--- src/rtl/isqrt_pkg.sv ---
// isqrt_pkg -- shared definitions for the iterative integer square root.
//   isqrt_state_e     : FSM state encoding (IDLE / CALC / DONE)
//   isqrt_iter_count  : number of CALC step cycles for a given IN_W / BITS_PER_CYC
//   isqrt_cfg_ok      : parameter legality (IN_W even and >= 4, BITS_PER_CYC divides IN_W/2)
package isqrt_pkg;

   typedef enum logic [1:0] {
      IDLE = 2'd0,
      CALC = 2'd1,
      DONE = 2'd2
   } isqrt_state_e;

   function automatic int unsigned isqrt_iter_count(input int unsigned in_w,
                                                    input int unsigned bpc);
      return (in_w / 2) / bpc;
   endfunction

   function automatic bit isqrt_cfg_ok(input int unsigned in_w,
                                       input int unsigned bpc);
      return (in_w >= 4) && (in_w % 2 == 0) && (bpc >= 1) && ((in_w / 2) % bpc == 0);
   endfunction

endpackage

--- src/rtl/isqrt_step.sv ---
// isqrt_step -- one combinational non-restoring square-root step.
//   a_top2_i : next two radicand bits (MSB first)
//   r_i/r_o  : partial remainder, two's complement, OUT_W+2 bits
//   q_i/q_o  : partial root, OUT_W bits; q_o shifts in the new root bit
module isqrt_step #(
   parameter int unsigned OUT_W = 24
) (
   input  logic [1:0]       a_top2_i,
   input  logic [OUT_W+1:0] r_i,
   input  logic [OUT_W-1:0] q_i,
   output logic [OUT_W+1:0] r_o,
   output logic [OUT_W-1:0] q_o
);

   logic [OUT_W+1:0] left;
   logic [OUT_W+1:0] right;

   // Dropping r's top two bits is a x4 modulo 2^(OUT_W+2); the sign survives
   // because |r| stays below 2^OUT_W.
   assign left  = {r_i[OUT_W-1:0], a_top2_i};
   assign right = {q_i, r_i[OUT_W+1], 1'b1};
   assign r_o   = r_i[OUT_W+1] ? (left + right) : (left - right);
   assign q_o   = {q_i[OUT_W-2:0], ~r_o[OUT_W+1]};

endmodule

--- src/rtl/isqrt_iter.sv ---
// isqrt_iter -- multi-cycle floor(sqrt(in_data)), BITS_PER_CYC root bits per clock.
//   clk, rst_n           : clock, synchronous active-low reset
//   in_valid/in_ready    : operand handshake (ready only in IDLE)
//   in_data              : IN_W-bit unsigned radicand
//   out_valid/out_ready  : result handshake, result held until accepted
//   out_root             : OUT_W-bit root
//   out_rem              : OUT_W+1-bit remainder, only when ISQRT_REM_EN is defined
// Optional feature macro: ISQRT_REM_EN (remainder port plus final correction adder).
module isqrt_iter
   import isqrt_pkg::*;
#(
   parameter  int unsigned IN_W         = 48,
   parameter  int unsigned BITS_PER_CYC = 1,
   localparam int unsigned OUT_W        = IN_W / 2
) (
   input  logic             clk,
   input  logic             rst_n,
   input  logic             in_valid,
   output logic             in_ready,
   input  logic [IN_W-1:0]  in_data,
   output logic             out_valid,
   input  logic             out_ready,
`ifdef ISQRT_REM_EN
   output logic [OUT_W-1:0] out_root,
   output logic [OUT_W:0]   out_rem
`else
   output logic [OUT_W-1:0] out_root
`endif
);

   localparam int unsigned ITER  = isqrt_iter_count(IN_W, BITS_PER_CYC);
   localparam int unsigned CNT_W = $clog2(ITER + 1);

   if (!isqrt_cfg_ok(IN_W, BITS_PER_CYC)) begin : g_cfg_err
      $error("isqrt_iter: illegal IN_W / BITS_PER_CYC combination");
   end

   isqrt_state_e     state_q;
   logic             in_ready_q;
   logic             out_valid_q;
   logic [OUT_W-1:0] out_root_q;
   logic [IN_W-1:0]  a_q, a_d;
   logic [OUT_W+1:0] r_q, r_d;
   logic [OUT_W-1:0] q_q, q_d;
   logic [CNT_W-1:0] cnt_q;

   // Step chain: BITS_PER_CYC non-restoring steps per clock.
   logic [IN_W-1:0]  a_ch [BITS_PER_CYC+1];
   logic [OUT_W+1:0] r_ch [BITS_PER_CYC+1];
   logic [OUT_W-1:0] q_ch [BITS_PER_CYC+1];

   assign a_ch[0] = a_q;
   assign r_ch[0] = r_q;
   assign q_ch[0] = q_q;

   for (genvar k = 0; k < BITS_PER_CYC; k++) begin : g_step
      isqrt_step #(.OUT_W(OUT_W)) u_step (
         .a_top2_i (a_ch[k][IN_W-1 -: 2]),
         .r_i      (r_ch[k]),
         .q_i      (q_ch[k]),
         .r_o      (r_ch[k+1]),
         .q_o      (q_ch[k+1])
      );
      assign a_ch[k+1] = a_ch[k] << 2;
   end

   assign a_d = a_ch[BITS_PER_CYC];
   assign r_d = r_ch[BITS_PER_CYC];
   assign q_d = q_ch[BITS_PER_CYC];

`ifdef ISQRT_REM_EN
   logic [OUT_W:0]   out_rem_q;
   logic [OUT_W+1:0] r_fix;

   // A negative final remainder is restored by adding back 2q+1.
   assign r_fix   = r_q[OUT_W+1] ? (r_q + {1'b0, q_q, 1'b1}) : r_q;
   assign out_rem = out_rem_q;
`endif

   always_ff @(posedge clk) begin
      if (!rst_n) begin
         state_q     <= IDLE;
         in_ready_q  <= 1'b1;
         out_valid_q <= 1'b0;
         out_root_q  <= '0;
         a_q         <= '0;
         r_q         <= '0;
         q_q         <= '0;
         cnt_q       <= '0;
`ifdef ISQRT_REM_EN
         out_rem_q   <= '0;
`endif
      end else begin
         case (state_q)
            IDLE: begin
               if (in_valid) begin
                  a_q        <= in_data;
                  r_q        <= '0;
                  q_q        <= '0;
                  cnt_q      <= '0;
                  in_ready_q <= 1'b0;
                  state_q    <= CALC;
               end
            end
            CALC: begin
               // ITER step cycles, then one cycle to load the result registers.
               if (cnt_q == CNT_W'(ITER)) begin
                  out_root_q  <= q_q;
`ifdef ISQRT_REM_EN
                  out_rem_q   <= r_fix[OUT_W:0];
`endif
                  out_valid_q <= 1'b1;
                  state_q     <= DONE;
               end else begin
                  a_q   <= a_d;
                  r_q   <= r_d;
                  q_q   <= q_d;
                  cnt_q <= cnt_q + CNT_W'(1);
               end
            end
            DONE: begin
               if (out_ready) begin
                  out_valid_q <= 1'b0;
                  in_ready_q  <= 1'b1;
                  state_q     <= IDLE;
               end
            end
            default: begin
               state_q     <= IDLE;
               in_ready_q  <= 1'b1;
               out_valid_q <= 1'b0;
            end
         endcase
      end
   end

   assign in_ready  = in_ready_q;
   assign out_valid = out_valid_q;
   assign out_root  = out_root_q;

endmodule

--- config.mk ---
export PLATFORM = ihp-sg13g2
export DESIGN_NAME = isqrt_iter
export DESIGN_NICKNAME = d
export VERILOG_FILES = /design/src/rtl/isqrt_pkg.sv /design/src/rtl/isqrt_step.sv /design/src/rtl/isqrt_iter.sv
export SDC_FILE = /design/constraint.sdc
export NUM_CORES = 1
export LEC_CHECK = 0
export ABC_AREA = 1
export BUFFER_PORTS_ARGS = -buffer_cell sg13g2_buf_2
export CAP_MARGIN = 5
export CORE_ASPECT_RATIO = 1.25
export CORE_UTILIZATION = 27
export CTS_CLUSTER_SIZE = 8
export DETAILED_ROUTE_END_ITERATION = 16
export SETUP_SLACK_MARGIN = 0.05
export SLEW_MARGIN = 40
export SYNTH_ARGS = -nofsm -noshare
export SYNTH_HDL_FRONTEND = slang
export SYNTH_SLANG_ARGS = --single-unit
--- constraint.sdc ---
create_clock -name clk -period 2 [get_ports clk]
set_input_delay 0.3 -clock clk [delete_from_list [all_inputs] [get_ports clk]]
set_output_delay 0.3 -clock clk [all_outputs]
set_load 0.01 [all_outputs]
--- ihp-sg13g2_excerpts/config.mk ---
# Some lines of ihp-sg13g2/config.mk
# The design's config.mk overrides what is set with ?=.
export DONT_USE_CELLS += \
sg13g2_lgcp_1 \
sg13g2_sighold \
sg13g2_slgcp_1 \
sg13g2_dfrbp_2
export IO_PLACER_V ?= Metal2
export IO_PLACER_H ?= Metal3
export MIN_ROUTING_LAYER    ?= Metal2
export MAX_ROUTING_LAYER    ?= Metal5
--- ihp-sg13g2_excerpts/tech.lef ---
# Some lines of ihp-sg13g2/lef/sg13g2_tech.lef
LAYER Metal1
  TYPE ROUTING ;
  DIRECTION HORIZONTAL ;
  PITCH 0.42 ;
  WIDTH 0.16 ;
END Metal1
LAYER Metal2
  TYPE ROUTING ;
  DIRECTION VERTICAL ;
  PITCH 0.48 ;
  WIDTH 0.20 ;
END Metal2
LAYER Metal3
  TYPE ROUTING ;
  DIRECTION HORIZONTAL ;
  PITCH 0.42 ;
  WIDTH 0.20 ;
END Metal3
LAYER Metal4
  TYPE ROUTING ;
  DIRECTION VERTICAL ;
  PITCH 0.48 ;
  WIDTH 0.20 ;
END Metal4
LAYER Metal5
  TYPE ROUTING ;
  DIRECTION HORIZONTAL ;
  PITCH 0.42 ;
  WIDTH 0.20 ;
END Metal5
# Some lines of ihp-sg13g2/lef/sg13g2_stdcell.lef
SITE CoreSite
  CLASS CORE ;
  SIZE 0.48 BY 3.78 ;
END CoreSite
--- ihp-sg13g2_excerpts/setRC.tcl ---
# Some lines of ihp-sg13g2/setRC.tcl
# kohm/um and pF/um, for estimates until the routed wires are extracted.
set_layer_rc -layer Metal2 -resistance 2.53519E-03 -capacitance 1.69121E-04
set_layer_rc -layer Metal3 -resistance 1.54329E-03 -capacitance 1.82832E-04
set_layer_rc -layer Metal4 -resistance 6.31424E-04 -capacitance 1.66454E-04
set_layer_rc -layer Metal5 -resistance 6.84051E-04 -capacitance 8.57431E-05
set_wire_rc -signal -resistance 2.07259E-03 -capacitance 1.73072E-04
set_wire_rc -clock -resistance 2.48603E-03 -capacitance 1.44812E-04
--- ihp-sg13g2_excerpts/cells.lib ---
/* An excerpt, not the whole library; the values are those that the flow read. It holds, for a
   selection of cell families, the type with the most instances after synthesis of the first run.
   Some cells of the worst setup path after synthesis of the first run are included. Delay tables
   are given for some arcs of that path, cut to the rows and columns near its slews and loads.
   Everything else is left out. */
/* ihp-sg13g2/lib/sg13g2_stdcell_typ_1p20V_25C.lib */
library (sg13g2_stdcell_typ_1p20V_25C) {
  delay_model : table_lookup;
  capacitive_load_unit (1,pf);
  leakage_power_unit : "1pW";
  time_unit : "1ns";
  voltage_unit : "1V";
  nom_temperature : 25;
  nom_voltage : 1.2;
  operating_conditions (sg13g2_stdcell_typ_1p20V_25C) {
    process : 1;
    temperature : 25;
    voltage : 1.2;
  }
  lu_table_template (TIMING_DELAY_7x7ds1) {
    variable_1 : input_net_transition;
    variable_2 : total_output_net_capacitance;
  }
  cell (sg13g2_a21oi_1) {
    area : 9.072;
    cell_leakage_power : 114.477;
    pin (Y) {
      direction : "output";
      function : "!((A1*A2)+B1)";
      timing () {
        related_pin : "A1";
        timing_sense : negative_unate;
        timing_type : combinational;
        cell_rise (TIMING_DELAY_7x7ds1) {
          index_1 ("0.0186, 0.0966");
          index_2 ("0.001, 0.0234, 0.039");
          values ( \
            "0.0469102, 0.178703, 0.268736", \
            "0.0726478, 0.211162, 0.301619" \
          );
        }
      }
    }
    pin (A1) {
      direction : "input";
      capacitance : 0.00301392;
    }
    pin (A2) {
      direction : "input";
      capacitance : 0.00304949;
    }
    pin (B1) {
      direction : "input";
      capacitance : 0.00287829;
    }
  }
  cell (sg13g2_buf_16) {
    area : 45.36;
    pin (X) {
      direction : "output";
      function : "A";
      timing () {
        related_pin : "A";
        timing_sense : positive_unate;
        timing_type : combinational;
        cell_fall (TIMING_DELAY_7x7ds1) {
          index_1 ("0.0186, 0.0966, 0.174");
          index_2 ("0.001, 0.3744, 0.624");
          values ( \
            "0.0631229, 0.12956, 0.165312", \
            "0.100157, 0.167888, 0.203552", \
            "0.124746, 0.194519, 0.230303" \
          );
        }
      }
    }
    pin (A) {
      direction : "input";
      capacitance : 0.0170499;
    }
  }
  cell (sg13g2_dfrbpq_1) {
    area : 48.9888;
    cell_leakage_power : 510.516;
    pin (Q) {
      direction : "output";
      function : "IQ";
    }
    pin (CLK) {
      direction : "input";
      capacitance : 0.00276968;
    }
    pin (D) {
      direction : "input";
      capacitance : 0.00141962;
    }
    pin (RESET_B) {
      direction : "input";
      capacitance : 0.00508666;
    }
    ff (IQ,IQN) {
      clear : "RESET_B'";
      clocked_on : "CLK";
      next_state : "D";
    }
  }
  cell (sg13g2_nand2_2) {
    area : 10.8864;
    pin (Y) {
      direction : "output";
      function : "!(A*B)";
      timing () {
        related_pin : "A";
        timing_sense : negative_unate;
        timing_type : combinational;
        cell_fall (TIMING_DELAY_7x7ds1) {
          index_1 ("0.0186, 0.0966, 0.174");
          index_2 ("0.001, 0.0468, 0.078");
          values ( \
            "0.027759, 0.128487, 0.194985", \
            "0.0486642, 0.169885, 0.237191", \
            "0.0604594, 0.205843, 0.277278" \
          );
        }
      }
    }
    pin (A) {
      direction : "input";
      capacitance : 0.00559162;
    }
    pin (B) {
      direction : "input";
      capacitance : 0.00571313;
    }
  }
  cell (sg13g2_o21ai_1) {
    area : 9.072;
    cell_leakage_power : 126.64;
    pin (Y) {
      direction : "output";
      function : "!((A1+A2)*B1)";
      timing () {
        related_pin : "A1";
        timing_sense : negative_unate;
        timing_type : combinational;
        cell_rise (TIMING_DELAY_7x7ds1) {
          index_1 ("0.0186, 0.0966");
          index_2 ("0.001, 0.0234");
          values ( \
            "0.0668415, 0.223627", \
            "0.0953483, 0.256032" \
          );
        }
      }
    }
    pin (A1) {
      direction : "input";
      capacitance : 0.00337155;
    }
    pin (A2) {
      direction : "input";
      capacitance : 0.0033406;
    }
    pin (B1) {
      direction : "input";
      capacitance : 0.00320963;
    }
  }
}
======== Use of the excerpt's cells after synthesis of the first run ========
cells by type
  cell type         count  total area (um^2)
  a21oi_1           161    1460.6
  dfrbpq_1          130    6368.5
  o21ai_1           95     861.8
  nand2_2           26     283.0
  buf_16            1      45.4
  other types (22)  437    3611.5
  all cells         850    12630.9

======== Slew, load and delay along the worst setup path after synthesis of the first run ========
No wires, ideal clock.
launch
  path kind ............................... register -> register
  clock arrival at the launching flip-flop .. 0.0000 ns
arc by arc
  cell type       arc       edge in and out  slew at the input (ns)  load capacitance (pF)  arc delay (ns)  output arrival (ns)
  dfrbpq_1        CLK to Q  rise to fall     0.0000                  0.0168                 0.1839          0.1839
  buf_16          A to X    fall to fall     0.0597                  0.0419                 0.0900          0.2739
  xnor2_1         A to Y    fall to fall     0.0251                  0.0079                 0.1040          0.3779
  xnor2_1         B to Y    fall to fall     0.0671                  0.0093                 0.1263          0.5042
  o21ai_1         A1 to Y   fall to rise     0.0765                  0.0121                 0.1674          0.6716
  nand2_2         A to Y    rise to fall     0.1568                  0.0055                 0.0716          0.7432
  nand2_2         A to Y    fall to rise     0.0522                  0.0121                 0.0471          0.7902
  nand2_2         A to Y    rise to fall     0.0448                  0.0057                 0.0458          0.8360
  nand3_1         A to Y    fall to rise     0.0420                  0.0086                 0.0563          0.8924
  nand2_2         A to Y    rise to fall     0.0613                  0.0095                 0.0599          0.9523
  o21ai_1         A2 to Y   fall to rise     0.0476                  0.0080                 0.1193          1.0716
  nand2b_2        B to Y    rise to fall     0.1173                  0.0084                 0.0723          1.1439
  [5 not listed]  --        --               --                      --                     --              --
  nand2b_2        B to Y    rise to fall     0.0369                  0.0083                 0.0495          1.5149
  nand2_2         A to Y    fall to rise     0.0412                  0.0058                 0.0336          1.5485
  nand3_1         A to Y    rise to fall     0.0295                  0.0055                 0.0752          1.6237
  nand2_2         A to Y    fall to rise     0.0727                  0.0108                 0.0510          1.6747
  nand2_2         A to Y    rise to fall     0.0420                  0.0083                 0.0512          1.7259
  nand2_2         A to Y    fall to rise     0.0422                  0.0057                 0.0336          1.7595
  nand2_2         A to Y    rise to fall     0.0348                  0.0083                 0.0489          1.8084
  nand2_2         A to Y    fall to rise     0.0445                  0.0086                 0.0389          1.8473
  nand2_2         A to Y    rise to fall     0.0351                  0.0055                 0.0425          1.8898
  nand2_2         A to Y    fall to rise     0.0334                  0.0029                 0.0269          1.9168
  nand3_1         A to Y    rise to fall     0.0238                  0.0030                 0.0581          1.9749
  a21oi_1         A1 to Y   fall to rise     0.0538                  0.0014                 0.0610          2.0359
end of the path
  arrival ................................. 2.0359 ns
  required time ........................... 1.8736 ns
  setup slack ............................. -0.1623 ns

==> results.md, run 1 <==
- Status: complete, but fails checks
- Failing checks: max-fanout violations, negative setup slack
- Setup CP Type: reg -> reg
- Type of origin of the critical path: flop
- Max FO, Critical Path: 7
- Synthesis Warnings: 1
- Clock buffer depth: 3
- XOR/XNOR Fraction of Synth Area: 3.677%
- Fin. max-slew vios: 0
- First-pass GRT wire length: 40700 µm
- Max-fanout violation count: 1
- Share of the yosys chip area belonging to registers: 50.42%
- HP Class: in -> reg
- Worst slew pin tran: 0.2819 ns
- DRT antenna net count: 0
- LEAKAGE: 1.888 µW
- Latest clock arrival within the worst-skew pair: roughly 0.37 ns
- Initial core utilization: 27.49%
- TritonCTS clock tree: built
- DRC viols: 0
- Standard-cell rows: 63
- Critical path's slowest cell: dfrbpq_2
- CTS clock-pin slew for the worst setup and hold paths: about 0.02 ns
- Max-capacitance violation count: 0
- Worst path most repeated cell: buf_1
- Antenna Cells: 0
- Die height: about 280 µm
- Final setup margin: -0.3933 ns
- Worst Path Required: 2.24 ns
- Number of port buffers: 77
- Initial antenna violation count: 0
- Simple-Gate Fraction of Synth Area: between 10% and 20%
- H-tree levels: 5
- Cell variety after synth: 27
- Switching share of power: 27.80%
- Metal3 Wirelength: 10070 µm
- GR Util All Layers: 5.385%
- Starting DRT DRC Count: 285
- Top Ports: 78
- GPL Wtd Cong: 0.4530
- Metal4 wire len: 776 µm
- Comb pwr share: between 30% and 40%
- Compound-gate portion of the synthesized area: 21.15%
- Routed length per instance: 19.77 µm
- Total number of vias: 6575
- Largest net degree at the start of global routing: 17
- Clock sinks: 130
- WL final: 25220 µm
- Flop2flop setup slack: -0.39 ns
- Die area: 63240 µm²
- Share of layout cells above drive strength 1: between 10% and 20%
- Mapped cell area: roughly 13000 µm²
- NetSw: 3121 µW
- Dpl ws: -0.2244 ns
- Sequential share of power: 35.8%
- Area of the core: between 40000 and 50000 µm²
- Final Hold Viols: 0
- # Taps: 0
- CTS buffer count: 49
- Clk network pwr share: about 30%
- Final-layout fill cell count: 2971
- Synthesized area per cell: 14.86 µm²
- Layout Area Growth over Synthesis: 35.03%
- Fin crit period: 2.393 ns
- Pwr dens: ~660 nW/µm²
- Internal power: around 8100 µW
- Final Cycle Share: 119.7%
- CP endpoint kind: flop
- Clock Skew: 0.01097 ns
- DP HPWL: 18540 µm
- Worst path arrival time: 2.63 ns
- Fin Hold WS: 0.1312 ns
- Vias in the first global route: 6764
- 1st-pass router iterations: 4
- Grt ovf: 0
- Slew HR: 88.76%
- Width of the die: between 200 and 250 µm
- Mapped Cells: 850
- Post-Place Cells: 1160
- Routed Metal2 length: about 14000 µm
- Fmax: 0.4178 GHz
- Post-Layout Cell Count: 1276
- Maximum vdd ir drop: 21.87 mV
- Main combinational cell family by area after synthesis: compound AO/OA/AOI/OAI gates
- Via density: 5.153
- Setup violators final: 12
- Mux contribution to synthesized area: 0%
- Nets: 1327
- Worst path max stage delay: 0.23 ns
- Root buf cell: buf_8
- RSZ-0062 raised after global routing: true
- Count of state elements after synthesis: 130
-- cells in the mapped netlist --
| master | instances | area (µm²) |
|---|---|---|
| nand3_1 | 24 | 217.7 |
| nand3b_1 | 4 | 50.80 |
| xnor2_1 | 27 | 391.9 |
| nand4_1 | 1 | 10.89 |
| and3_1 | 1 | 12.70 |
| dfrbpq_1 | 130 | 6369 |
| buf_1 | 52 | 377.4 |
| nand2b_1 | 8 | 72.58 |
| nand2b_2 | 2 | 29.03 |
| buf_2 | 2 | 18.14 |
| xor2_1 | 5 | 72.58 |
| a22oi_1 | 25 | 271.2 |
| o21ai_1 | 95 | 861.8 |
| a21oi_2 | 1 | 14.52 |
| or2_1 | 2 | 18.14 |
| tiehi | 1 | 7.258 |
| inv_1 | 77 | 419.1 |
| nor3_1 | 1 | 9.072 |
| nor2_1 | 69 | 500.8 |
| nand2_1 | 70 | 508.0 |
| nand2_2 | 26 | 283.0 |
| a21o_1 | 5 | 63.50 |
| nor2b_1 | 53 | 480.8 |
| nor4_1 | 1 | 10.89 |
| a21oi_1 | 161 | 1461 |
| buf_16 | 1 | 45.36 |
| and2_1 | 6 | 54.43 |
-- power by group through the flow --
| stage | Clock [µW] | Sequential [µW] | Combinational (µW) |
|---|---|---|---|
| detailed placement | 0 | 4040 | 2990 |
| global route | 3530 | 4040 | 4300 |
| finish | 3350 | 4020 | 3860 |
| global placement | 0 | 4030 | 2940 |
| floorplan | 0 | 4010 | 2120 |
| CTS | 3400 | 4020 | 3620 |
-- worst max-delay path: cells and delay by family, from the launching register on --
family	cells	cell delay, ns
AND/OR/NAND/NOR	7	0.45
buffers and inverters	18	1.22
flip-flops	1	0.23
AO/OA/AOI/OAI	5	0.40
-- what timing repair did --
| action | 4_1_cts | 5_1_grt |
|---|---|---|
| pin swaps | 9 | 18 |
| endpoints found under the setup margin | 10 | 16 |
| hold buffers | 0 | 0 |
| setup buffers | 67 | 13 |
| gates resized for setup | 5 | 15 |
-- layout by cell type, fill, tap and decap left out, types with 5 or more instances in the layout --
master	instances
nor2_1	68
nand3_1	24
inv_1	79
and2_1	6
o21ai_1	95
buf_8	33
nand2_1	61
nand2b_1	8
xor2_1	5
nand2_2	35
xnor2_1	27
tiehi	130
a21oi_2	6
dfrbpq_1	128
buf_16	16
buf_2	86
nor2b_1	53
a21oi_1	156
a21o_1	5
a22oi_1	25
buf_1	214
-- metrics by stage --
| step | setup TNS, ns | power, µW | area [µm²] | utilization (%) |
|---|---|---|---|---|
| 2_1_floorplan | -0.4995 | 6125 | 13580 | - |
| 3_3_place_gp | -0.6030 | 6969 | 15010 | 32.65 |
| 3_5_place_dp | -1.174 | 7030 | 15010 | 32.65 |
| 4_1_cts | -1.565 | 11030 | 17020 | 37.03 |
| 5_1_grt | -5.150 | 11860 | 17060 | 37.12 |
| 6_report | -2.627 | 11230 | 17060 | 37.12 |
-- final timing paths --
check,to,depth (start not counted),from
hold / removal,a_q[1]$_SDFFE_PN0P_,3,in_data[1]
hold reg to reg,in_ready$_SDFFE_PN1P_,2,in_ready$_SDFFE_PN1P_
setup / recovery,r_q[7]$_SDFFE_PN0P_,30,r_q[25]$_SDFFE_PN0P_
setup reg to reg,r_q[7]$_SDFFE_PN0P_,30,r_q[25]$_SDFFE_PN0P_
-- final cells by class --
class | count | area, µm² | area share (%)
Sequential cell | 130 | 6372 | 37.36
Multi-Input combinational cell | 587 | 5460 | 32.01
Timing Repair Buffer | 300 | 2341 | 13.72
Clock buffer | 50 | 1511 | 8.861
Tie cell | 130 | 943.5 | 5.531
Inverter | 77 | 419.1 | 2.457
Clock inverter | 2 | 10.89 | 0.06382
-- per-layer routing --
layer | track usage (%) | vias up | share of wire, %
Metal5 | 0 | - | 0
Metal4 | 0.2586 | 0 | 3.1
Metal3 | 7.891 | 101 | 40
Metal2 | 13.98 | 2839 | 57
Metal1 | - | 3635 | -
-- cell families (layout without fill, tap and decap cells) --
logic type | Yosys count | in the layout
compound gates | 287 | 287
xor+xnor | 32 | 32
buf+inv | 132 | 429
flops | 130 | 130
other cells | 1 | 130
simple gates | 268 | 268
-- flip-flops by register name, indices dropped and copies added, names as in the netlist --
signal / flops
r_q: 25
cnt_q: 5
state_q: 2
out_valid: 1
a_q: 48
out_root: 24
in_ready: 1
q_q: 24
(Power assumes the default switching activity.)
==> inputs of run 2 (changes only) <==
==> constraint.sdc (replaced) <==
create_clock -name clk -period 2.4 [get_ports clk]
set_input_delay 0.36 -clock clk [delete_from_list [all_inputs] [get_ports clk]]
set_output_delay 0.36 -clock clk [all_outputs]
set_load 0.01 [all_outputs]
==> run 2 against run 1 <==
Compared with the run above:
- non-clock buffer count is 126 lower
- clock-buffer cell count is 1 lower
- via count is 6.8% lower
- the run ends with max-fanout violations unresolved
- first-iteration DRC count is 5.3% lower
- global-route usage is 0.47 points lower
- wire length is 7.5% lower
- largest cell class unchanged
- final area is 5.7% lower
- sequential share of layout area is 2.3 points higher
- critical endpoint is now r_q[22]$_SDFFE_PN0P_
- combinational power is 40% lower
- maximum frequency is 4.3% higher
==> results.md, run 2 (same netlist as run 1, synthesis figures left out) <==
- Comb pwr share: 27.3% (was 34.4%)
- Worst slew pin tran: 0.2915 ns (was 0.2819 ns)
- Layout Area Growth over Synthesis: 27.35% (was 35.03%)
- Share of layout cells above drive strength 1: 14.36% (was 14.26%)
- Status: complete, but fails checks (unchanged)
- Hold-critical path depth: 3 (unchanged)
- Vias in the first global route: 6144 (was 6764)
- LEAKAGE: 1.945 µW (was 1.888 µW)
- R2R cell count: 27 (was 30)
- Switching share of power: 26.70% (was 27.80%)
- Critical path's slowest cell: dfrbpq_2 (unchanged)
- Antenna Cells: 0 (unchanged)
- Placed instance area: 14420 µm² (was 15010 µm²)
- Worst Path Required: 2.63 ns (was 2.24 ns)
- First-pass GRT wire length: 37220 µm (was 40700 µm)
- Final Hold Viols: 0 (unchanged)
- RSZ-0062 raised after global routing: true (unchanged)
- Setup violators final: 0 (was 12)
- Max-capacitance violation count: 0 (unchanged)
- Worst path arrival time: 2.53 ns (was 2.63 ns)
- Standard-cell rows: 63 (unchanged)
- Startpoint of the worst hold path: in_data[0] (was in_data[1])
- Root buf cell: buf_8 (unchanged)
- WL final: 23340 µm (was 25220 µm)
- Internal power: 6177 µW (was 8104 µW)
- Sequential share of power: 39.8% (was 35.8%)
- CTS clock-pin slew for the worst setup and hold paths: 0.02 ns (about the same)
- Clk network pwr share: 32.9% (was 29.8%)
- Top Ports: 78 (unchanged)
- 1st-pass router iterations: 4 (unchanged)
- Routed length per instance: 20.31 µm (was 19.77 µm)
- Clock buffer depth: 3 (unchanged)
- DRC viols: 0 (unchanged)
- Type of origin of the critical path: flop (unchanged)
- Largest regs: a_q x48, r_q x25 (unchanged)
- Latest clock arrival within the worst-skew pair: 0.37 ns (about the same)
- Largest net degree at the start of global routing: 17 (unchanged)
- Total number of vias: 6128 (was 6575)
- Pwr dens: 524.0 nW/µm² (was 658.2 nW/µm²)
- Util after Layout: 35.01% (was 37.12%)
- Worst path most repeated cell: nand2_2 (was buf_1)
- CTS buffer count: 49 (unchanged)
- Number of port buffers: 77 (unchanged)
- Worst r2r dst: r_q[22]$_SDFFE_PN0P_ (was r_q[7]$_SDFFE_PN0P_)
- GPL Wtd Cong: 0.4522 (was 0.4530)
- Maximum vdd ir drop: 13.41 mV (was 21.87 mV)
- Starting DRT DRC Count: 270 (was 285)
- CP endpoint kind: flop (unchanged)
- Dominant delay contributor by cell family on the critical path: simple AND/OR/NAND/NOR gates (was buffers and inverters)
- Failing checks: max-fanout violations (was max-fanout violations, negative setup slack)
- Die height: 276.8 µm (unchanged)
- Setup CP Type: reg -> reg (unchanged)
- Clock sinks: 130 (unchanged)
- Nets: 1201 (was 1327)
- HP Class: in -> reg (unchanged)
- Min-Delay Endpoint: a_q[0]$_SDFFE_PN0P_ (was a_q[1]$_SDFFE_PN0P_)
- Final instance area: 16090 µm² (was 17060 µm²)
- Top reg by flops: a_q (unchanged)
- Slew HR: 88.37% (was 88.76%)
- Via density: 5.333 (was 5.153)
- Worst path max stage delay: 0.22 ns (was 0.23 ns)
- Flop2flop setup slack: 0.11 ns (was -0.39 ns)
- TritonCTS clock tree: built (unchanged)
- Die area: 63240 µm² (unchanged)
- Max FO, Critical Path: 7 (unchanged)
- Width of the die: 228.5 µm (unchanged)
- Most frequent cells in the layout: a21oi_1 (160), tiehi (130), dfrbpq_1 (127), o21ai_1 (95), buf_1 (94) (was buf_1 (214), a21oi_1 (156), tiehi (130), dfrbpq_1 (128), o21ai_1 (95))
- Fin. max-slew vios: 0 (unchanged)
- DP HPWL: 17850 µm (was 18540 µm)
- Clock Skew: 0.005908 ns (was 0.01097 ns)
- Max-fanout violation count: 1 (unchanged)
- Initial core utilization: 27.49% (unchanged)
- NetSw: 2251 µW (was 3121 µW)
- Final Cycle Share: 95.58% (was 119.7%)
- H-tree levels: 5 (unchanged)
- Worst R2R Start: r_q[25]$_SDFFE_PN0P_ (unchanged)
- Most common cell after layout, fill and taps aside: a21oi_1 (was buf_1)
- Fmax: 0.4360 GHz (was 0.4178 GHz)
- Area of the core: 45950 µm² (unchanged)
- Fin crit period: 2.294 ns (was 2.393 ns)
- Grt ovf: 0 (unchanged)
- Initial antenna violation count: 0 (unchanged)
- Fin Hold WS: 0.1928 ns (was 0.1312 ns)
- Buffers plus inverters on the worst setup path: 0 (was 18)
- GR Util All Layers: 4.911% (was 5.385%)
- DRT antenna net count: 0 (unchanged)
- # Taps: 0 (unchanged)
- Largest register FFs: 48 (unchanged)
-- run 2: area by class of cell --
type	count	area [µm²]
multi-input cells	587	5412
clock inverters	2	10.89
flip-flops and latches	130	6374
repair buffers	174	1422
tie cells	130	943.5
inverters	77	419.1
clock buffers	49	1504
fillers	2996	29870
-- run 2: through the flow --
stage	setup TNS (ns)	setup slack, ns	std cells	total power (µW)
finish	0	0.1062	1149	8429
global route	-0.3777	-0.1062	1149	8876
CTS	0	0.05883	1131	8240
detailed placement	0	0.01548	1080	5432
global placement	0	0.1013	1080	5389
floorplan	0	0.2377	979	5078
-- run 2: worst max path at each step --
stage	cells past startpoint	start	to
floorplan	28	r_q[25]$_SDFFE_PN0P_	r_q[22]$_SDFFE_PN0P_
global placement	27	r_q[25]$_SDFFE_PN0P_	r_q[22]$_SDFFE_PN0P_
detailed placement	28	r_q[25]$_SDFFE_PN0P_	q_q[0]$_SDFFE_PN0P_
CTS	28	q_q[0]$_SDFFE_PN0P_	r_q[22]$_SDFFE_PN0P_
global route	29	r_q[25]$_SDFFE_PN0P_	q_q[0]$_SDFFE_PN0P_
finish	27	r_q[25]$_SDFFE_PN0P_	r_q[22]$_SDFFE_PN0P_
-- run 2: timing repair --
item / 4_1_cts / 5_1_grt
pin swaps: 1 / 10
endpoints found under the setup margin: 3 / 9
hold buffers: 0 / 0
setup buffers: 0 / 18
gates resized for setup: 1 / 6
hold endpoints to repair: 0 / 0
-- run 2: power by group through the flow --
stage,Sequential [µW],Combinational [µW],Clock [µW]
2_1_floorplan,3340,1740,0
3_3_place_gp,3360,2020,0
3_5_place_dp,3370,2060,0
4_1_cts,3350,2080,2810
5_1_grt,3370,2580,2920
6_report,3350,2300,2780
-- run 2: layer usage --
layer   global-route usage, %  wire length [µm]  vias up
Metal5                      0                 0        -
Metal4                      0               594        0
Metal3                  7.444              9610       94
Metal2                  12.68             13130     2642
Metal1                      -                 -     3392
-- run 2: worst register-to-register path: cells and delay by family, from the launching register on --
kind / cells / stage delay [ns]
compound gates: 3 / 0.37
xor+xnor: 2 / 0.27
simple gates: 22 / 1.28
flops: 1 / 0.22
==> inputs of run 3 (changes only) <==
--- a/config.mk
+++ b/config.mk
@@ -9,7 +9,7 @@
 export BUFFER_PORTS_ARGS = -buffer_cell sg13g2_buf_2
 export CAP_MARGIN = 5
 export CORE_ASPECT_RATIO = 1.25
-export CORE_UTILIZATION = 27
+export CORE_UTILIZATION = 35
 export CTS_CLUSTER_SIZE = 8
 export DETAILED_ROUTE_END_ITERATION = 16
 export SETUP_SLACK_MARGIN = 0.05
==> run 3 against run 2 <==
Compared with the run above:
- the run still ends with max-fanout violations unresolved
- sequential share of layout area hardly changed
- critical path depth stayed put
- wire length is 4.0% lower
- via count hardly changed
- cell count is 0.17% higher
- die area is 20% lower
- global-route usage is 1.1 points higher
- register-to-register slack worse by 0.05 ns
- clock skew is 0.0016 ns higher
- sequential power hardly changed
- worst hold slack worse by 0.0014 ns
- clock-buffer cell count stayed put
==> results.md, run 3 (same netlist as run 1, synthesis figures left out) <==
- Grt ovf: 0 (unchanged)
- Fin crit period: 2.339 ns (was 2.294 ns)
- CTS clock-pin slew for the worst setup and hold paths: 0.02 ns (about the same)
- DP HPWL: 16940 µm (was 17850 µm)
- Max FO, Critical Path: 7 (unchanged)
- WL final: 22400 µm (was 23340 µm)
- HP Class: in -> reg (unchanged)
- Failing checks: max-fanout violations (unchanged)
- Largest regs: a_q x48, r_q x25 (unchanged)
- Fin Hold WS: 0.1914 ns (was 0.1928 ns)
- Number of port buffers: 77 (unchanged)
- # Taps: 0 (unchanged)
- Most frequent cells in the layout: a21oi_1 (159), tiehi (130), dfrbpq_1 (127), o21ai_1 (95), buf_1 (92) (was a21oi_1 (160), tiehi (130), dfrbpq_1 (127), o21ai_1 (95), buf_1 (94))
- Setup CP Type: reg -> reg (unchanged)
- Worst Path Required: 2.64 ns (was 2.63 ns)
- DRT antenna net count: 0 (unchanged)
- Clock buffer depth: 3 (unchanged)
- Max-fanout violation count: 1 (unchanged)
- Latest clock arrival within the worst-skew pair: 0.37 ns (about the same)
- Root buf cell: buf_8 (unchanged)
- Util after Layout: 45.71% (was 35.01%)
- Width of the die: 204.9 µm (was 228.5 µm)
- Type of origin of the critical path: flop (unchanged)
- Area of the core: 35230 µm² (was 45950 µm²)
- Vias in the first global route: 6162 (was 6144)
- LEAKAGE: 1.279 µW (was 1.945 µW)
- Final setup margin: 0.06058 ns (was 0.1062 ns)
- Starting DRT DRC Count: 230 (was 270)
- Initial core utilization: 35.86% (was 27.49%)
- Final instance area: 16100 µm² (was 16090 µm²)
- Setup violators final: 0 (unchanged)
- First-pass GRT wire length: 36400 µm (was 37220 µm)
- GPL Wtd Cong: 0.4576 (was 0.4522)
- Status: complete, but fails checks (unchanged)
- Pwr Total: 8489 µW (was 8429 µW)
- Die area: 50700 µm² (was 63240 µm²)
- Largest register FFs: 48 (unchanged)
- Antenna Cells: 0 (unchanged)
- Layout Area Growth over Synthesis: 27.48% (was 27.35%)
- Clock Skew: 0.007526 ns (was 0.005908 ns)
- Most common cell after layout, fill and taps aside: a21oi_1 (unchanged)
- H-tree levels: 5 (unchanged)
- Slew HR: 82.51% (was 88.37%)
- Share of layout cells above drive strength 1: 14.86% (was 14.36%)
- Total number of vias: 6124 (was 6128)
- Die height: 247.4 µm (was 276.8 µm)
- TritonCTS clock tree: built (unchanged)
- Fin. max-slew vios: 0 (unchanged)
- Top reg by flops: a_q (unchanged)
- Placed instance area: 14400 µm² (was 14420 µm²)
- 1st-pass router iterations: 4 (unchanged)
- Via density: 5.321 (was 5.333)
- DRC viols: 0 (unchanged)
- Standard-cell rows: 55 (was 63)
- RSZ-0062 raised after global routing: true (unchanged)
- Nets: 1203 (was 1201)
- Initial antenna violation count: 0 (unchanged)
- CTS buffer count: 49 (unchanged)
- Pwr dens: 527.2 nW/µm² (was 524.0 nW/µm²)
- CP endpoint kind: flop (unchanged)
- Routed length per instance: 19.46 µm (was 20.31 µm)
- Largest net degree at the start of global routing: 17 (unchanged)
- Dpl ws: -0.01022 ns (was 0.01548 ns)
- Top Ports: 78 (unchanged)
- Maximum vdd ir drop: 7.821 mV (was 13.41 mV)
- Final Hold Viols: 0 (unchanged)
- GR Util All Layers: 6.007% (was 4.911%)
- Worst slew pin tran: 0.4386 ns (was 0.2915 ns)
- Max-capacitance violation count: 0 (unchanged)
- Worst path arrival time: 2.58 ns (was 2.53 ns)
- Clock sinks: 130 (unchanged)
- Fmax: 0.4275 GHz (was 0.4360 GHz)
- Final Cycle Share: 97.48% (was 95.58%)
[run 3: cell count changes in the layout (fill, tap and decap cells not counted), sizes merged]
| cell | delta |
|---|---|
| buf | +2 |
[run 3: worst paths after layout]
check	from	end	slack, ns	depth (start not counted)
worst max-delay path	r_q[25]$_SDFFE_PN0P_	r_q[22]$_SDFFE_PN0P_	0.06	27
worst min-delay path	in_data[1]	a_q[1]$_SDFFE_PN0P_	0.19	3
worst max register to register	r_q[25]$_SDFFE_PN0P_	r_q[22]$_SDFFE_PN0P_	0.06	27
worst min register to register	in_ready$_SDFFE_PN1P_	in_ready$_SDFFE_PN1P_	0.28	2
[run 3: metrics by stage]
| step | TNS (ns) | instances |
|---|---|---|
| finish | 0 | 1151 |
| global route | -0.4437 | 1151 |
| CTS | 0 | 1131 |
| detailed placement | -0.01753 | 1079 |
| global placement | 0 | 1079 |
| floorplan | 0 | 979 |
[run 3: layer usage]
| layer | vias up | global-route usage, % | share of wire [%] | wire [µm] |
|---|---|---|---|---|
| Metal1 | 3401 | - | - | - |
| Metal2 | 2661 | 15.21 | 57 | 12760 |
| Metal3 | 62 | 9.399 | 42 | 9387 |
| Metal4 | 0 | 0 | 1.1 | 253 |
| Metal5 | - | 0 | 0 | 0 |
[run 3: critical path, stage by stage, from the launching register on]
cell	delay, ns
dfrbpq_2	0.22
xnor2_1	0.13
xnor2_1	0.14
o21ai_1	0.16
nand2_2	0.07
nand2_2	0.04
nand2_2	0.05
nand3_1	0.07
nand2_2	0.07
o21ai_1	0.14
nand2b_2	0.08
nand2_2	0.04
nand3_1	0.11
nand2_2	0.05
nand3_1	0.12
nand2_2	0.05
nand2b_2	0.06
nand2_2	0.04
nand3_1	0.09
nand2_2	0.06
nand2_2	0.06
nand2_2	0.04
nand2_2	0.06
nand2_2	0.05
nand2_2	0.05
nand2_2	0.03
nand3_1	0.07
a21oi_1	0.08
[run 3: what timing repair did]
| action | in CTS | in global routing |
|---|---|---|
| setup endpoints to repair | 3 | 7 |
| setup buffers | 1 | 20 |
| resized for setup | 3 | 9 |
| hold buffers | 0 | 0 |
| cloned | 0 | 0 |
| pin swaps | 1 | 11 |
[run 3: area by class of cell]
cell class	count	area, µm²
tie cells	130	943.5
multi-input cells	587	5421
repair buffers	176	1430
inverters	77	419.1
clock inverters	2	10.89
clock buffers	49	1504
flip-flops and latches	130	6374
fillers	2144	19120
[run 3: power breakdown]
group | switching (µW) | internal [µW]
registers | 96.7 | 3250
clock network | 793 | 1970
logic | 1390 | 982
total | 2280 | 6210
